`src/rtl/spi_device_if.sv`:
```
// spi_device_if: local byte-side handshake bundle for spi_device.
// Signal suffixes are from the device's point of view (_o driven by the
// device, _i driven by the local host logic).
// Handshake: a word moves when valid and ready are both high at a clock edge;
// valid, once raised, holds its data stable until that edge.
interface spi_device_if #(
    parameter int unsigned DataWidth = 8
) ();
    logic [DataWidth-1:0] rx_data_o;
    logic                 rx_valid_o;
    logic                 rx_ready_i;
    logic [DataWidth-1:0] tx_data_i;
    logic                 tx_valid_i;
    logic                 tx_ready_o;
    logic                 rx_overflow_o;
    logic                 tx_underrun_o;

    // Device side
    modport slave (
        output rx_data_o, rx_valid_o, tx_ready_o, rx_overflow_o, tx_underrun_o,
        input  rx_ready_i, tx_data_i, tx_valid_i
    );

    // Local host side
    modport master (
        input  rx_data_o, rx_valid_o, tx_ready_o, rx_overflow_o, tx_underrun_o,
        output rx_ready_i, tx_data_i, tx_valid_i
    );
endinterface

```
`src/rtl/spi_device.sv`:
```
// spi_device: SPI target endpoint. SCK/CS/COPI are oversampled in clk_sys_i,
// full-duplex words are exchanged with a local valid/ready byte interface.
// Optional macro SPI_DEVICE_MODE_CFG_EN adds cpol_i/cpha_i for all four SPI
// modes; without it the block is fixed to mode 0.
// Byte interface handshake: a word moves when valid and ready are both high at
// a clk_sys_i edge; rx_valid_o holds rx_data_o stable until accepted.
module spi_device #(
    parameter int unsigned          DataWidth  = 8,
    parameter logic [DataWidth-1:0] FillByte   = 8'hFF,
    parameter int unsigned          SyncStages = 2
) (
    input  logic        clk_sys_i,
    input  logic        rst_sys_ni,
    input  logic        spi_sck_i,
    input  logic        spi_cs_ni,
    input  logic        spi_copi_i,
`ifdef SPI_DEVICE_MODE_CFG_EN
    input  logic        cpol_i,
    input  logic        cpha_i,
`endif
    output logic        spi_cipo_o,
    output logic        spi_cipo_en_o,
    output logic        active_o,
    spi_device_if.slave bus_if
);

    localparam int unsigned CntW = $clog2(DataWidth + 1);
    localparam logic [CntW-1:0] CntFull = CntW'(DataWidth);
    localparam logic [CntW-1:0] CntLast = CntW'(DataWidth - 1);

    typedef enum logic {
        IDLE   = 1'b0,
        ACTIVE = 1'b1
    } state_e;

    state_e               state_q, state_d;
    logic [SyncStages-1:0] sck_sync_q, cs_sync_q, copi_sync_q;
    logic                 sck_prev_q, cs_prev_q;
    logic [DataWidth-1:0] tx_shift_q, tx_shift_d;
    logic [DataWidth-1:0] rx_shift_q, rx_shift_d;
    logic [CntW-1:0]      bit_cnt_q, bit_cnt_d;
    logic                 cipo_q, cipo_d;
    logic                 cipo_en_q, cipo_en_d;
    logic                 first_q, first_d;
    logic [DataWidth-1:0] rx_data_q, rx_data_d;
    logic                 rx_valid_q, rx_valid_d;
    logic                 rx_ovf_q, rx_ovf_d;
    logic                 tx_unr_q, tx_unr_d;
    logic [DataWidth-1:0] tx_buf_q, tx_buf_d;
    logic                 tx_full_q, tx_full_d;

    logic sck_s, cs_s, copi_s;
    logic sck_rise, sck_fall, cs_rise, cs_fall;
    logic cpol_s, cpha_s;
    logic lead_edge, trail_edge, smp_edge, upd_edge;
    logic do_load, word_done, rx_accept;
    logic [DataWidth-1:0] load_word;
    logic [DataWidth-1:0] rx_word;

    assign sck_s  = sck_sync_q[SyncStages-1];
    assign cs_s   = cs_sync_q[SyncStages-1];
    assign copi_s = copi_sync_q[SyncStages-1];

    assign sck_rise = sck_s & ~sck_prev_q;
    assign sck_fall = ~sck_s & sck_prev_q;
    assign cs_rise  = cs_s & ~cs_prev_q;
    assign cs_fall  = ~cs_s & cs_prev_q;

`ifdef SPI_DEVICE_MODE_CFG_EN
    logic cpol_q, cpha_q;

    // Mode bits are only taken while idle so a transfer never changes mode midway
    always_ff @(posedge clk_sys_i) begin
        if (!rst_sys_ni) begin
            cpol_q <= 1'b0;
            cpha_q <= 1'b0;
        end else if (state_q == IDLE) begin
            cpol_q <= cpol_i;
            cpha_q <= cpha_i;
        end
    end

    assign cpol_s = cpol_q;
    assign cpha_s = cpha_q;
`else
    assign cpol_s = 1'b0;
    assign cpha_s = 1'b0;
`endif

    // Leading edge leaves the SCK idle level; CPHA picks which edge samples
    assign lead_edge  = cpol_s ? sck_fall : sck_rise;
    assign trail_edge = cpol_s ? sck_rise : sck_fall;
    assign smp_edge   = cpha_s ? trail_edge : lead_edge;
    assign upd_edge   = cpha_s ? lead_edge : trail_edge;

    // Word taken at each TX load: buffered word, else same-cycle bypass, else fill
    assign load_word = tx_full_q          ? tx_buf_q :
                       bus_if.tx_valid_i  ? bus_if.tx_data_i : FillByte;

    assign rx_word   = {rx_shift_q[DataWidth-2:0], copi_s};
    assign rx_accept = rx_valid_q & bus_if.rx_ready_i;

    // Synchronisers, edge-detect history and all registered state
    always_ff @(posedge clk_sys_i) begin
        if (!rst_sys_ni) begin
            sck_sync_q  <= '0;
            cs_sync_q   <= '1;
            copi_sync_q <= '0;
            sck_prev_q  <= 1'b0;
            cs_prev_q   <= 1'b1;
            state_q     <= IDLE;
            tx_shift_q  <= '0;
            rx_shift_q  <= '0;
            bit_cnt_q   <= '0;
            cipo_q      <= 1'b0;
            cipo_en_q   <= 1'b0;
            first_q     <= 1'b0;
            rx_data_q   <= '0;
            rx_valid_q  <= 1'b0;
            rx_ovf_q    <= 1'b0;
            tx_unr_q    <= 1'b0;
            tx_buf_q    <= '0;
            tx_full_q   <= 1'b0;
        end else begin
            sck_sync_q  <= {sck_sync_q[SyncStages-2:0], spi_sck_i};
            cs_sync_q   <= {cs_sync_q[SyncStages-2:0], spi_cs_ni};
            copi_sync_q <= {copi_sync_q[SyncStages-2:0], spi_copi_i};
            sck_prev_q  <= sck_s;
            cs_prev_q   <= cs_s;
            state_q     <= state_d;
            tx_shift_q  <= tx_shift_d;
            rx_shift_q  <= rx_shift_d;
            bit_cnt_q   <= bit_cnt_d;
            cipo_q      <= cipo_d;
            cipo_en_q   <= cipo_en_d;
            first_q     <= first_d;
            rx_data_q   <= rx_data_d;
            rx_valid_q  <= rx_valid_d;
            rx_ovf_q    <= rx_ovf_d;
            tx_unr_q    <= tx_unr_d;
            tx_buf_q    <= tx_buf_d;
            tx_full_q   <= tx_full_d;
        end
    end

    // FSM next state plus shifter, TX buffer and RX handshake updates
    always_comb begin
        state_d    = state_q;
        tx_shift_d = tx_shift_q;
        rx_shift_d = rx_shift_q;
        bit_cnt_d  = bit_cnt_q;
        cipo_d     = cipo_q;
        cipo_en_d  = cipo_en_q;
        first_d    = first_q;
        rx_data_d  = rx_data_q;
        rx_valid_d = rx_valid_q;
        rx_ovf_d   = 1'b0;
        tx_unr_d   = 1'b0;
        tx_buf_d   = tx_buf_q;
        tx_full_d  = tx_full_q;
        do_load    = 1'b0;
        word_done  = 1'b0;

        unique case (state_q)
            IDLE: begin
                if (cs_fall) begin
                    state_d    = ACTIVE;
                    do_load    = 1'b1;
                    tx_shift_d = load_word;
                    // With CPHA=1 the MSB waits for the first leading edge
                    cipo_d     = cpha_s ? 1'b0 : load_word[DataWidth-1];
                    cipo_en_d  = 1'b1;
                    bit_cnt_d  = '0;
                    first_d    = cpha_s;
                    rx_shift_d = '0;
                end
            end
            ACTIVE: begin
                if (cs_rise) begin
                    // Deselect wins over any SCK edge seen in the same cycle
                    state_d   = IDLE;
                    cipo_d    = 1'b0;
                    cipo_en_d = 1'b0;
                    bit_cnt_d = '0;
                    first_d   = 1'b0;
                end else begin
                    if (smp_edge && (bit_cnt_q != CntFull)) begin
                        rx_shift_d = rx_word;
                        bit_cnt_d  = bit_cnt_q + 1'b1;
                        word_done  = (bit_cnt_q == CntLast);
                    end
                    if (upd_edge) begin
                        if (first_q) begin
                            cipo_d  = tx_shift_q[DataWidth-1];
                            first_d = 1'b0;
                        end else if (bit_cnt_q == CntFull) begin
                            do_load    = 1'b1;
                            tx_shift_d = load_word;
                            cipo_d     = load_word[DataWidth-1];
                            bit_cnt_d  = '0;
                        end else begin
                            tx_shift_d = tx_shift_q << 1;
                            cipo_d     = tx_shift_q[DataWidth-2];
                        end
                    end
                end
            end
            default: state_d = IDLE;
        endcase

        // TX buffer: drained by a load, filled by a handshake that was not bypassed
        if (do_load) begin
            if (tx_full_q) begin
                tx_full_d = 1'b0;
            end else if (!bus_if.tx_valid_i) begin
                tx_unr_d = 1'b1;
            end
        end
        if (bus_if.tx_valid_i && !tx_full_q && !do_load) begin
            tx_buf_d  = bus_if.tx_data_i;
            tx_full_d = 1'b1;
        end

        // RX holding register: acceptance frees it in time for a same-cycle word
        if (rx_accept) begin
            rx_valid_d = 1'b0;
        end
        if (word_done) begin
            if (!rx_valid_q || rx_accept) begin
                rx_data_d  = rx_word;
                rx_valid_d = 1'b1;
            end else begin
                rx_ovf_d = 1'b1;
            end
        end
    end

    assign spi_cipo_o           = cipo_q;
    assign spi_cipo_en_o        = cipo_en_q;
    assign active_o             = (state_q == ACTIVE);
    assign bus_if.rx_data_o     = rx_data_q;
    assign bus_if.rx_valid_o    = rx_valid_q;
    assign bus_if.tx_ready_o    = ~tx_full_q;
    assign bus_if.rx_overflow_o = rx_ovf_q;
    assign bus_if.tx_underrun_o = tx_unr_q;

endmodule

```
`src/flat_wrapper.sv`:
```
// flat-port wrapper written by rule: the top's interface ports become plain ports
module spi_device_flat 
#(
    parameter int unsigned          DataWidth  = 8,
    parameter logic [DataWidth-1:0] FillByte   = 8'hFF,
    parameter int unsigned          SyncStages = 2
)
  (clk_sys_i, rst_sys_ni, spi_sck_i, spi_cs_ni, spi_copi_i, spi_cipo_o, spi_cipo_en_o, active_o, bus_if_rx_data_o, bus_if_rx_valid_o, bus_if_tx_ready_o, bus_if_rx_overflow_o, bus_if_tx_underrun_o, bus_if_rx_ready_i, bus_if_tx_data_i, bus_if_tx_valid_i);
  spi_device_if #(.DataWidth(DataWidth)) bus_if_i ();
  input  logic clk_sys_i;
  input  logic rst_sys_ni;
  input  logic spi_sck_i;
  input  logic spi_cs_ni;
  input  logic spi_copi_i;
  output logic spi_cipo_o;
  output logic spi_cipo_en_o;
  output logic active_o;
  output wire logic [$bits(bus_if_i.rx_data_o)-1:0] bus_if_rx_data_o;
  output wire logic [$bits(bus_if_i.rx_valid_o)-1:0] bus_if_rx_valid_o;
  output wire logic [$bits(bus_if_i.tx_ready_o)-1:0] bus_if_tx_ready_o;
  output wire logic [$bits(bus_if_i.rx_overflow_o)-1:0] bus_if_rx_overflow_o;
  output wire logic [$bits(bus_if_i.tx_underrun_o)-1:0] bus_if_tx_underrun_o;
  input wire logic [$bits(bus_if_i.rx_ready_i)-1:0] bus_if_rx_ready_i;
  input wire logic [$bits(bus_if_i.tx_data_i)-1:0] bus_if_tx_data_i;
  input wire logic [$bits(bus_if_i.tx_valid_i)-1:0] bus_if_tx_valid_i;
  assign bus_if_rx_data_o = bus_if_i.rx_data_o;
  assign bus_if_rx_valid_o = bus_if_i.rx_valid_o;
  assign bus_if_tx_ready_o = bus_if_i.tx_ready_o;
  assign bus_if_rx_overflow_o = bus_if_i.rx_overflow_o;
  assign bus_if_tx_underrun_o = bus_if_i.tx_underrun_o;
  assign bus_if_i.rx_ready_i = bus_if_rx_ready_i;
  assign bus_if_i.tx_data_i = bus_if_tx_data_i;
  assign bus_if_i.tx_valid_i = bus_if_tx_valid_i;
  spi_device #(.DataWidth(DataWidth), .FillByte(FillByte), .SyncStages(SyncStages)) u_core (.clk_sys_i(clk_sys_i), .rst_sys_ni(rst_sys_ni), .spi_sck_i(spi_sck_i), .spi_cs_ni(spi_cs_ni), .spi_copi_i(spi_copi_i), .spi_cipo_o(spi_cipo_o), .spi_cipo_en_o(spi_cipo_en_o), .active_o(active_o), .bus_if(bus_if_i));
endmodule
```
`config.mk`:
```
export PLATFORM = ihp-sg13g2
export DESIGN_NAME = spi_device_flat
export DESIGN_NICKNAME = d
export VERILOG_FILES = /design/src/rtl/spi_device_if.sv /design/src/rtl/spi_device.sv /design/src/flat_wrapper.sv
export SDC_FILE = /design/constraint.sdc
export NUM_CORES = 1
export LEC_CHECK = 0
export BUFFER_PORTS_ARGS = -buffer_cell sg13g2_buf_2
export CORE_UTILIZATION = 40
export DETAILED_ROUTE_END_ITERATION = 16
export MAX_ROUTING_LAYER = Metal4
export PLACE_DENSITY = 0.58
export SYNTH_ARGS = -nofsm -noshare
export SYNTH_HDL_FRONTEND = slang
export SYNTH_SLANG_ARGS = --single-unit
```
`constraint.sdc`:
```
create_clock -name clk_sys_i -period 1.25 [get_ports clk_sys_i]
set_input_delay 0.25 -clock clk_sys_i [delete_from_list [all_inputs] [get_ports clk_sys_i]]
set_output_delay 0.25 -clock clk_sys_i [all_outputs]
set_load 0.01 [all_outputs]
```
==> impl_metrics.env, run 1 <==
export IMPL_antenna_left=0
export IMPL_nNetsFinal=372
export IMPL_initial_core_util_pct=41.2
export IMPL_worstMarginPinSlew_ns=0.308
export IMPL_taps=0
export IMPL_cts_root_buf="buf_4"
export IMPL_clkPwrFrac_pct=21.0
export IMPL_clk_path_buf_depth=2
export IMPL_grt_pass1_vias=2011
export IMPL_total_power_w=0.00300
export IMPL_antenna_found_initial=0
export IMPL_place_ws_ns=0.121
export IMPL_rsz0062_at_grt="no"
export IMPL_clock_latency_ns=0.23
export IMPL_clock_skew_ns=0.00373
export IMPL_p_sw_w=0.000482
export IMPL_h_tree_depth=3
export IMPL_drv_slew=0
export IMPL_netSwitchingFraction_pct=16.1
export IMPL_diodes=0
export IMPL_required_ns=1.37
export IMPL_drt_total_wl_mm=6.96
export IMPL_hpwlAfterDp_mm=5.38
export IMPL_clk_pin_slew_ns=0.05
export IMPL_seq_power_share_pct=72.6
export IMPL_report_final_hold_viol_count=0
export IMPL_setup_tns_ns=0
export IMPL_cts_buffers=9
export IMPL_cts_sinks=49
export IMPL_dieArea_um2=19500
export IMPL_drv_fanout=0
export IMPL_viasPerCell=5.38
export IMPL_grt_ovfl_total=0
export IMPL_die_y_um=140
export IMPL_core_area_um2=10600
export IMPL_final_cell_mix="dfrbpq_1, tiehi, o21ai_1"
export IMPL_cap_viol_max_count=0
export IMPL_maxSlewHeadroom_pct=87.7
export IMPL_numPortBuffers=29
export IMPL_power_density_nw_per_um2=584
export IMPL_intPower_w=0.00252
export IMPL_drtIter0Drc=151
export IMPL_leakage_nw=356
export IMPL_yosysSeqAreaShare_pct=54.8
export IMPL_setup_viol=0
export IMPL_track_usage_pct=7.51
export IMPL_fin_crit_ns=1.14
export IMPL_area_growth_pct=17.3
export IMPL_drive_gt1_share_pct=14.6
export IMPL_routedWlPerCell_um=19.2
export IMPL_drc=0
export IMPL_crit_path_end_kind="flip-flop"
export IMPL_critPathMaxFanout=8
export IMPL_worstSetupPathType="flip-flop to flip-flop"
export IMPL_tritoncts="done"
export IMPL_run_status="completed"
export IMPL_vias=1946
export IMPL_wl_metal4_um=194
export IMPL_grt_pass1_wl_mm=11.8
export IMPL_synth_cell_types=30
export IMPL_io_pins=30
export IMPL_rows=27
export IMPL_avgSynthCellArea_um2=16.9
export IMPL_timing_final_crit_share_pct=91.4
export IMPL_ys_ff_latch=49
export IMPL_routabilityCongestion=0.579
export IMPL_startpoint_type="flip-flop"
export IMPL_arrival_ns=1.26
export IMPL_synth_top_flop_cell="dfrbpq_1"
export IMPL_routed_top_layer="Metal4"
export IMPL_grt_max_degree=9
export IMPL_postCtsHoldBufs=0
export IMPL_dr_pass1_iters=4
export IMPL_wl_metal3_mm=3.16
export IMPL_comb_power_share_pct=6.4
export IMPL_worstHoldPathType="input pin to flip-flop"
export IMPL_metal2_length_mm=3.60
export IMPL_ys_warn_count=1
export IMPL_syn_inst=259
export IMPL_peakVddDrop_v=0.00550
export IMPL_fin_ws_ns=0.107
export IMPL_netlist_area_um2=4380
export IMPL_die_x_um=140
export IMPL_fmax_mhz=875
cell type report:
type | instances | area, um2
fill | 656 | 5490
tie | 49 | 356
clock buffer | 9 | 131
sequential | 49 | 2400
inverter | 9 | 61.7
multi-input combinational | 183 | 1680
timing repair buffer | 56 | 474
clock inverter | 7 | 38.1
metal layers:
layer   vias to the layer above  GRT usage [%]
Metal1                     1085              -
Metal2                      828           13.7
Metal3                       33           8.33
Metal4                        0          0.240
Metal5                        -              -
registers in the layout (all words and copies together) (netlist names), 2 cells and up:
name	count
u_core.cs_sync_q	2
u_core.copi_sync_q	2
u_core.tx_shift_q	7
u_core.bit_cnt_q	4
u_core.sck_sync_q	2
u_core.bus_if.rx_data_o	8
u_core.rx_shift_q	7
u_core.tx_buf_q	8
Yosys cell counts (2+ instances only):
cell,n,area share (%)
o21ai_1,35,7.2
buf_8,5,2.7
dfrbpq_1,49,55
nor3_1,10,2.1
inv_1,8,0.99
or2_1,3,0.62
nor2b_1,3,0.62
nand4_1,8,2.0
nand2b_1,17,3.5
nor2_2,3,0.75
a22oi_1,3,0.74
buf_1,6,0.99
and2_1,8,1.7
a21oi_1,29,6.0
nor2b_2,2,0.58
nand2_1,21,3.5
mux2_1,2,0.83
buf_4,3,0.99
nor2_1,12,2.0
buf_2,3,0.62
nand3_1,20,4.1
stage by stage:
| step | instances | utilization (%) | hold slack, ns | area (um2) |
|---|---|---|---|---|
| 2_1_floorplan | 307 | - | 0.249 | 4730 |
| 3_3_place_gp | 346 | 46.7 | 0.252 | 4970 |
| 3_5_place_dp | 346 | 46.7 | 0.253 | 4970 |
| 4_1_cts | 362 | 48.3 | 0.149 | 5140 |
| 5_1_grt | 362 | 48.4 | 0.126 | 5140 |
| 6_report | 362 | 48.4 | 0.164 | 5140 |
critical path, stage by stage (launching register included):
cell and delay (ns):
dfrbpq_1 0.20, nor2b_2 0.12, buf_1 0.11, nor2_2 0.07, nand3_1 0.28, o21ai_1 0.16, and2_1 0.11
power by group through the flow:
stage,clock network [W],logic (W),registers (W)
3_5_place_dp,0,0.000190,0.00221
4_1_cts,0.000663,0.000191,0.00218
6_report,0.000630,0.000192,0.00218
2_1_floorplan,0,0.000146,0.00220
5_1_grt,0.000740,0.000219,0.00218
3_3_place_gp,0,0.000188,0.00221
final timing paths:
check,start,end,slack [ns],cells after the start
max,u_core.cs_sync_q[1],u_core.bit_cnt_q[0],0.11,6
min,spi_copi_i,u_core.copi_sync_q[0],0.16,2
max reg2reg,u_core.cs_sync_q[1],u_core.bit_cnt_q[0],0.11,6
min reg2reg,u_core.sck_sync_q[0],u_core.sck_sync_q[1],0.27,1
kinds of logic (layout without fill, tap and decap cells):
group / Yosys count / after routing / synth area share [%]
AO/OA/AOI/OAI: 69 / 69 / 14.6
buffers and inverters: 26 / 81 / 6.71
flip-flops: 49 / 49 / 54.8
XOR/XNOR: 1 / 1 / 0.331
AND/OR/NAND/NOR: 111 / 111 / 22.6
multiplexers: 2 / 2 / 0.828
other: 1 / 49 / 0.166
repair_timing:
action,4_1_cts,5_1_grt
setup buffers,0,0
gates resized for setup,0,1
setup endpoints to repair,0,1
Note: power is estimated with default switching activity, not from simulation.
==> run 2: changes to the inputs <==
CORE_UTILIZATION = 55   (was 40)
PLACE_DENSITY = 0.76   (was 0.58)
==> run 2 against run 1 <==
Effect of this change: critical endpoint is now u_core.bus_if.rx_data_o[6]; non-clock buffer count shrank 1; sequential power is essentially flat; critical path depth is the same; highest routed layer unchanged; via count shrank 0.62%; worst setup slack lost 0.023 ns; first-iteration DRC count shrank 41%; count of clock-buffer cells in the layout is the same; fmax shrank 2.0%.
==> impl_metrics.env, run 2 (synthesized netlist as in run 1, its figures left out) <==
export IMPL_run_status="completed"
export IMPL_reg2regPathDepth=6
export IMPL_report_final_hold_viol_count=0
export IMPL_clk_path_buf_depth=2
export IMPL_worstMarginPinSlew_ns=0.195
export IMPL_intPower_w=0.00252
export IMPL_die_y_um=124
export IMPL_initial_core_util_pct=56.8
export IMPL_cts_sinks=49
export IMPL_cpPeakStageDelay_ns=0.28
export IMPL_crit_buf_inv=3
export IMPL_grt_max_degree=9
export IMPL_vias=1934
export IMPL_drt_total_wl_mm=6.74
export IMPL_grt_pass1_vias=2009
export IMPL_hold_ws_ns=0.168
export IMPL_fin_ws_ns=0.0846
export IMPL_drtIter0Drc=89
export IMPL_cp_cell_sequence="inv_8, nor3_1, nand4_1, buf_4, buf_1, o21ai_1"
export IMPL_drv_slew=0
export IMPL_cts_root_buf="buf_4"
export IMPL_r2r_end="u_core.bus_if.rx_data_o[6]"
export IMPL_clock_latency_ns=0.23
export IMPL_startpoint_type="flip-flop"
export IMPL_core_area_um2=7720
export IMPL_tritoncts="done"
export IMPL_path_depth=6
export IMPL_post_route_cell_area_um2=5150
export IMPL_rr_startpoint="u_core.active_o"
export IMPL_viasPerCell=5.36
export IMPL_dr_pass1_iters=4
export IMPL_critPathMaxFanout=8
export IMPL_rrSetupSlack_ns=0.08
export IMPL_fin_crit_ns=1.17
export IMPL_routabilityCongestion=0.577
export IMPL_clock_skew_ns=0.00312
export IMPL_postCtsHoldBufs=0
export IMPL_numPortBuffers=29
export IMPL_grt_ovfl_total=0
export IMPL_drv_fanout=0
export IMPL_netSwitchingFraction_pct=15.8
export IMPL_clk_pin_slew_ns=0.05
export IMPL_dieArea_um2=15400
export IMPL_worstSetupPathType="flip-flop to flip-flop"
export IMPL_timing_final_crit_share_pct=93.2
export IMPL_grt_pass1_wl_mm=11.2
export IMPL_drc=0
export IMPL_required_ns=1.35
export IMPL_place_area_um2=4960
export IMPL_fmax_mhz=858
export IMPL_power_density_nw_per_um2=581
export IMPL_arrival_ns=1.26
export IMPL_min_from="spi_sck_i"
export IMPL_final_cell_mix="dfrbpq_1, tiehi, o21ai_1"
export IMPL_slowest_stage="dfrbpq_1"
export IMPL_taps=0
export IMPL_dp_cells=344
export IMPL_worstSetupStartpoint="u_core.active_o"
export IMPL_h_tree_depth=3
export IMPL_stdcell_count=361
export IMPL_leakage_nw=182
export IMPL_hpwlAfterDp_mm=5.18
export IMPL_crit_end="u_core.bus_if.rx_data_o[6]"
export IMPL_worstHoldPathType="input pin to flip-flop"
export IMPL_crit_family="simple AND/OR/NAND/NOR gates"
export IMPL_io_pins=30
export IMPL_comb_power_share_pct=6.5
export IMPL_drive_gt1_share_pct=15.2
export IMPL_crit_path_end_kind="flip-flop"
export IMPL_setup_viol=0
export IMPL_nNetsFinal=371
export IMPL_antenna_found_initial=0
export IMPL_seq_power_share_pct=72.8
export IMPL_rows=23
export IMPL_clkPwrFrac_pct=20.7
export IMPL_routedWlPerCell_um=18.7
export IMPL_p_sw_w=0.000474
export IMPL_cts_buffers=9
export IMPL_peakVddDrop_v=0.00505
export IMPL_maxSlewHeadroom_pct=92.2
export IMPL_area_growth_pct=17.6
export IMPL_place_ws_ns=0.0961
export IMPL_track_usage_pct=8.87
export IMPL_antenna_left=0
export IMPL_die_x_um=124
export IMPL_diodes=0
export IMPL_cap_viol_max_count=0
## run 2: routing by layer
layer / GRT usage (%) / part of all wire, % / wire, um
Metal3: 9.81 / 44 / 2990
Metal2: 16.5 / 53 / 3580
Metal5: - / 0 / 0
Metal4: 0 / 2.6 / 178
## run 2: per-stage QoR
step / total power [W] / util [%] / setup TNS [ns]
after floorplan: 0.00235 / - / 0
after global placement: 0.00239 / 64.2 / 0
after detailed placement: 0.00240 / 64.2 / 0
after CTS: 0.00301 / 66.4 / 0
after global routing: 0.00310 / 66.7 / -0.0607
final: 0.00299 / 66.7 / 0
## run 2: final cells by class
class	instances	area, um2
fill	395	2570
clock buffer	9	131
sequential	49	2400
inverter	9	61.7
tie	49	356
timing repair buffer	55	484
multi-input combinational	183	1680
clock inverter	7	38.1
## run 2: worst min path at each step
stage | end | slack, ns | cells after the start
after floorplan | u_core.copi_sync_q[1] | 0.25 | 1
after global placement | u_core.copi_sync_q[1] | 0.25 | 1
after detailed placement | u_core.sck_sync_q[1] | 0.26 | 1
after CTS | u_core.sck_sync_q[0] | 0.15 | 2
after global routing | u_core.sck_sync_q[0] | 0.15 | 2
final | u_core.sck_sync_q[0] | 0.17 | 2
## run 2: repair_timing
| action | CTS | global route |
|---|---|---|
| gates resized for setup | 0 | 1 |
| setup buffers | 0 | 1 |
| setup endpoints to repair | 0 | 4 |
## run 2: power groups by stage
stage	Combinational (W)	Clock (W)	Sequential (W)
2_1_floorplan	0.000146	0	0.00220
3_3_place_gp	0.000187	0	0.00221
6_report	0.000194	0.000620	0.00218
3_5_place_dp	0.000190	0	0.00221
4_1_cts	0.000191	0.000641	0.00218
5_1_grt	0.000219	0.000702	0.00218
==> run 3: changes to the inputs <==
CTS_BUF_LIST = sg13g2_buf_8   (was unset)
==> run 3 against run 2 <==
Effect of this change: global-route usage about the same; flip-flop and latch count unchanged; cell count unchanged; worst hold slack better by 0.059 ns.
==> impl_metrics.env, run 3 (synthesized netlist as in run 1, its figures left out) <==
export IMPL_hold_ws_ns=0.227
export IMPL_initial_core_util_pct=56.8
export IMPL_seq_power_share_pct=66.2
export IMPL_clkPwrFrac_pct=28.0
export IMPL_rows=23
export IMPL_cts_sinks=49
export IMPL_cts_buffers=9
export IMPL_hpwlAfterDp_mm=5.18
export IMPL_worstHoldPathType="input pin to flip-flop"
export IMPL_final_cell_mix="dfrbpq_1, tiehi, o21ai_1"
export IMPL_leakage_nw=180
export IMPL_grt_pass1_wl_mm=11.2
export IMPL_h_tree_depth=3
export IMPL_total_power_w=0.00331
export IMPL_clk_path_buf_depth=2
export IMPL_vias=1930
export IMPL_track_usage_pct=8.88
export IMPL_drive_gt1_share_pct=15.0
export IMPL_routedWlPerCell_um=18.6
export IMPL_netSwitchingFraction_pct=15.6
export IMPL_nNetsFinal=371
export IMPL_peakVddDrop_v=0.00378
export IMPL_report_final_hold_viol_count=0
export IMPL_grt_ovfl_total=0
export IMPL_clock_latency_ns=0.17
export IMPL_io_pins=30
export IMPL_cap_viol_max_count=0
export IMPL_comb_power_share_pct=5.8
export IMPL_p_sw_w=0.000515
export IMPL_worstSetupPathType="flip-flop to flip-flop"
export IMPL_clock_skew_ns=0.00186
export IMPL_place_ws_ns=0.0961
export IMPL_post_route_cell_area_um2=5230
export IMPL_fin_crit_ns=1.16
export IMPL_die_x_um=124
export IMPL_timing_final_crit_share_pct=93.0
export IMPL_tritoncts="done"
export IMPL_setup_tns_ns=0
export IMPL_critPathMaxFanout=8
export IMPL_place_area_um2=4960
export IMPL_numPortBuffers=29
export IMPL_drc=0
export IMPL_maxSlewHeadroom_pct=92.2
export IMPL_crit_path_end_kind="flip-flop"
export IMPL_viasPerCell=5.35
export IMPL_worstMarginPinSlew_ns=0.196
export IMPL_postCtsHoldBufs=0
export IMPL_dr_pass1_iters=4
export IMPL_grt_pass1_vias=2011
export IMPL_clk_pin_slew_ns=0.03
export IMPL_core_area_um2=7720
export IMPL_arrival_ns=1.21
export IMPL_routabilityCongestion=0.577
export IMPL_startpoint_type="flip-flop"
export IMPL_antenna_left=0
export IMPL_fmax_mhz=861
export IMPL_drv_fanout=0
export IMPL_intPower_w=0.00279
export IMPL_cts_root_buf="buf_8"
export IMPL_drtIter0Drc=76
export IMPL_taps=0
export IMPL_die_y_um=124
export IMPL_area_growth_pct=19.4
export IMPL_required_ns=1.30
export IMPL_drt_total_wl_mm=6.72
export IMPL_drv_slew=0
export IMPL_diodes=0
export IMPL_power_density_nw_per_um2=632
export IMPL_dieArea_um2=15400
export IMPL_fin_ws_ns=0.0879
export IMPL_ctsResizeCount=0
export IMPL_antenna_found_initial=0
export IMPL_setup_viol=0
export IMPL_run_status="completed"
export IMPL_post_cts_setup_buffers=0
export IMPL_grt_max_degree=9
## run 3: changes by cell type in the layout (fill, tap and decap cells not counted)
cell,previous run,this run
buf_4,10,1
buf_8,1,10
buf_1,19,20
buf_2,34,33
## run 3: power by group through the flow
stage / Clock [W] / Sequential, W / Combinational [W]
after floorplan: 0 / 0.00220 / 0.000146
after global placement: 0 / 0.00221 / 0.000187
after detailed placement: 0 / 0.00221 / 0.000190
after CTS: 0.000955 / 0.00219 / 0.000191
after global routing: 0.00101 / 0.00219 / 0.000218
final: 0.000926 / 0.00219 / 0.000193
## run 3: cell type report
type                            count  area, um2
Clock inverter                      7       38.1
Timing Repair Buffer               55        483
Multi-Input combinational cell    183       1680
Sequential cell                    49       2400
Clock buffer                        9        212
Tie cell                           49        356
Inverter                            9       61.7
Fill cell                         386       2490
## run 3: worst paths after layout
check	from	cells past startpoint	slack (ns)	to
min reg2reg	u_core.copi_sync_q[0]	1	0.26	u_core.copi_sync_q[1]
max reg2reg	u_core.active_o	7	0.09	u_core.bus_if.rx_data_o[6]
min	spi_sck_i	2	0.23	u_core.sck_sync_q[0]
max	u_core.active_o	7	0.09	u_core.bus_if.rx_data_o[6]
## run 3: worst max-delay path, stage by stage (launching register included)
cell	delay, ns
dfrbpq_1	0.27
inv_8	0.06
nor3_1	0.18
nand4_1	0.17
buf_4	0.12
buf_1	0.12
nand3_1	0.07
o21ai_1	0.05
## run 3: layer usage
metal	global-route usage (%)	wire [um]	vias up
Metal4	0	180	0
Metal1	-	-	1082
Metal2	16.3	3570	824
Metal3	9.95	2980	24
Metal5	-	0	-
## run 3: per-stage QoR
stage,utilization (%),cells
final,67.8,361
after global routing,67.8,361
after CTS,67.5,360
after detailed placement,64.2,344
after global placement,64.2,344
after floorplan,-,307
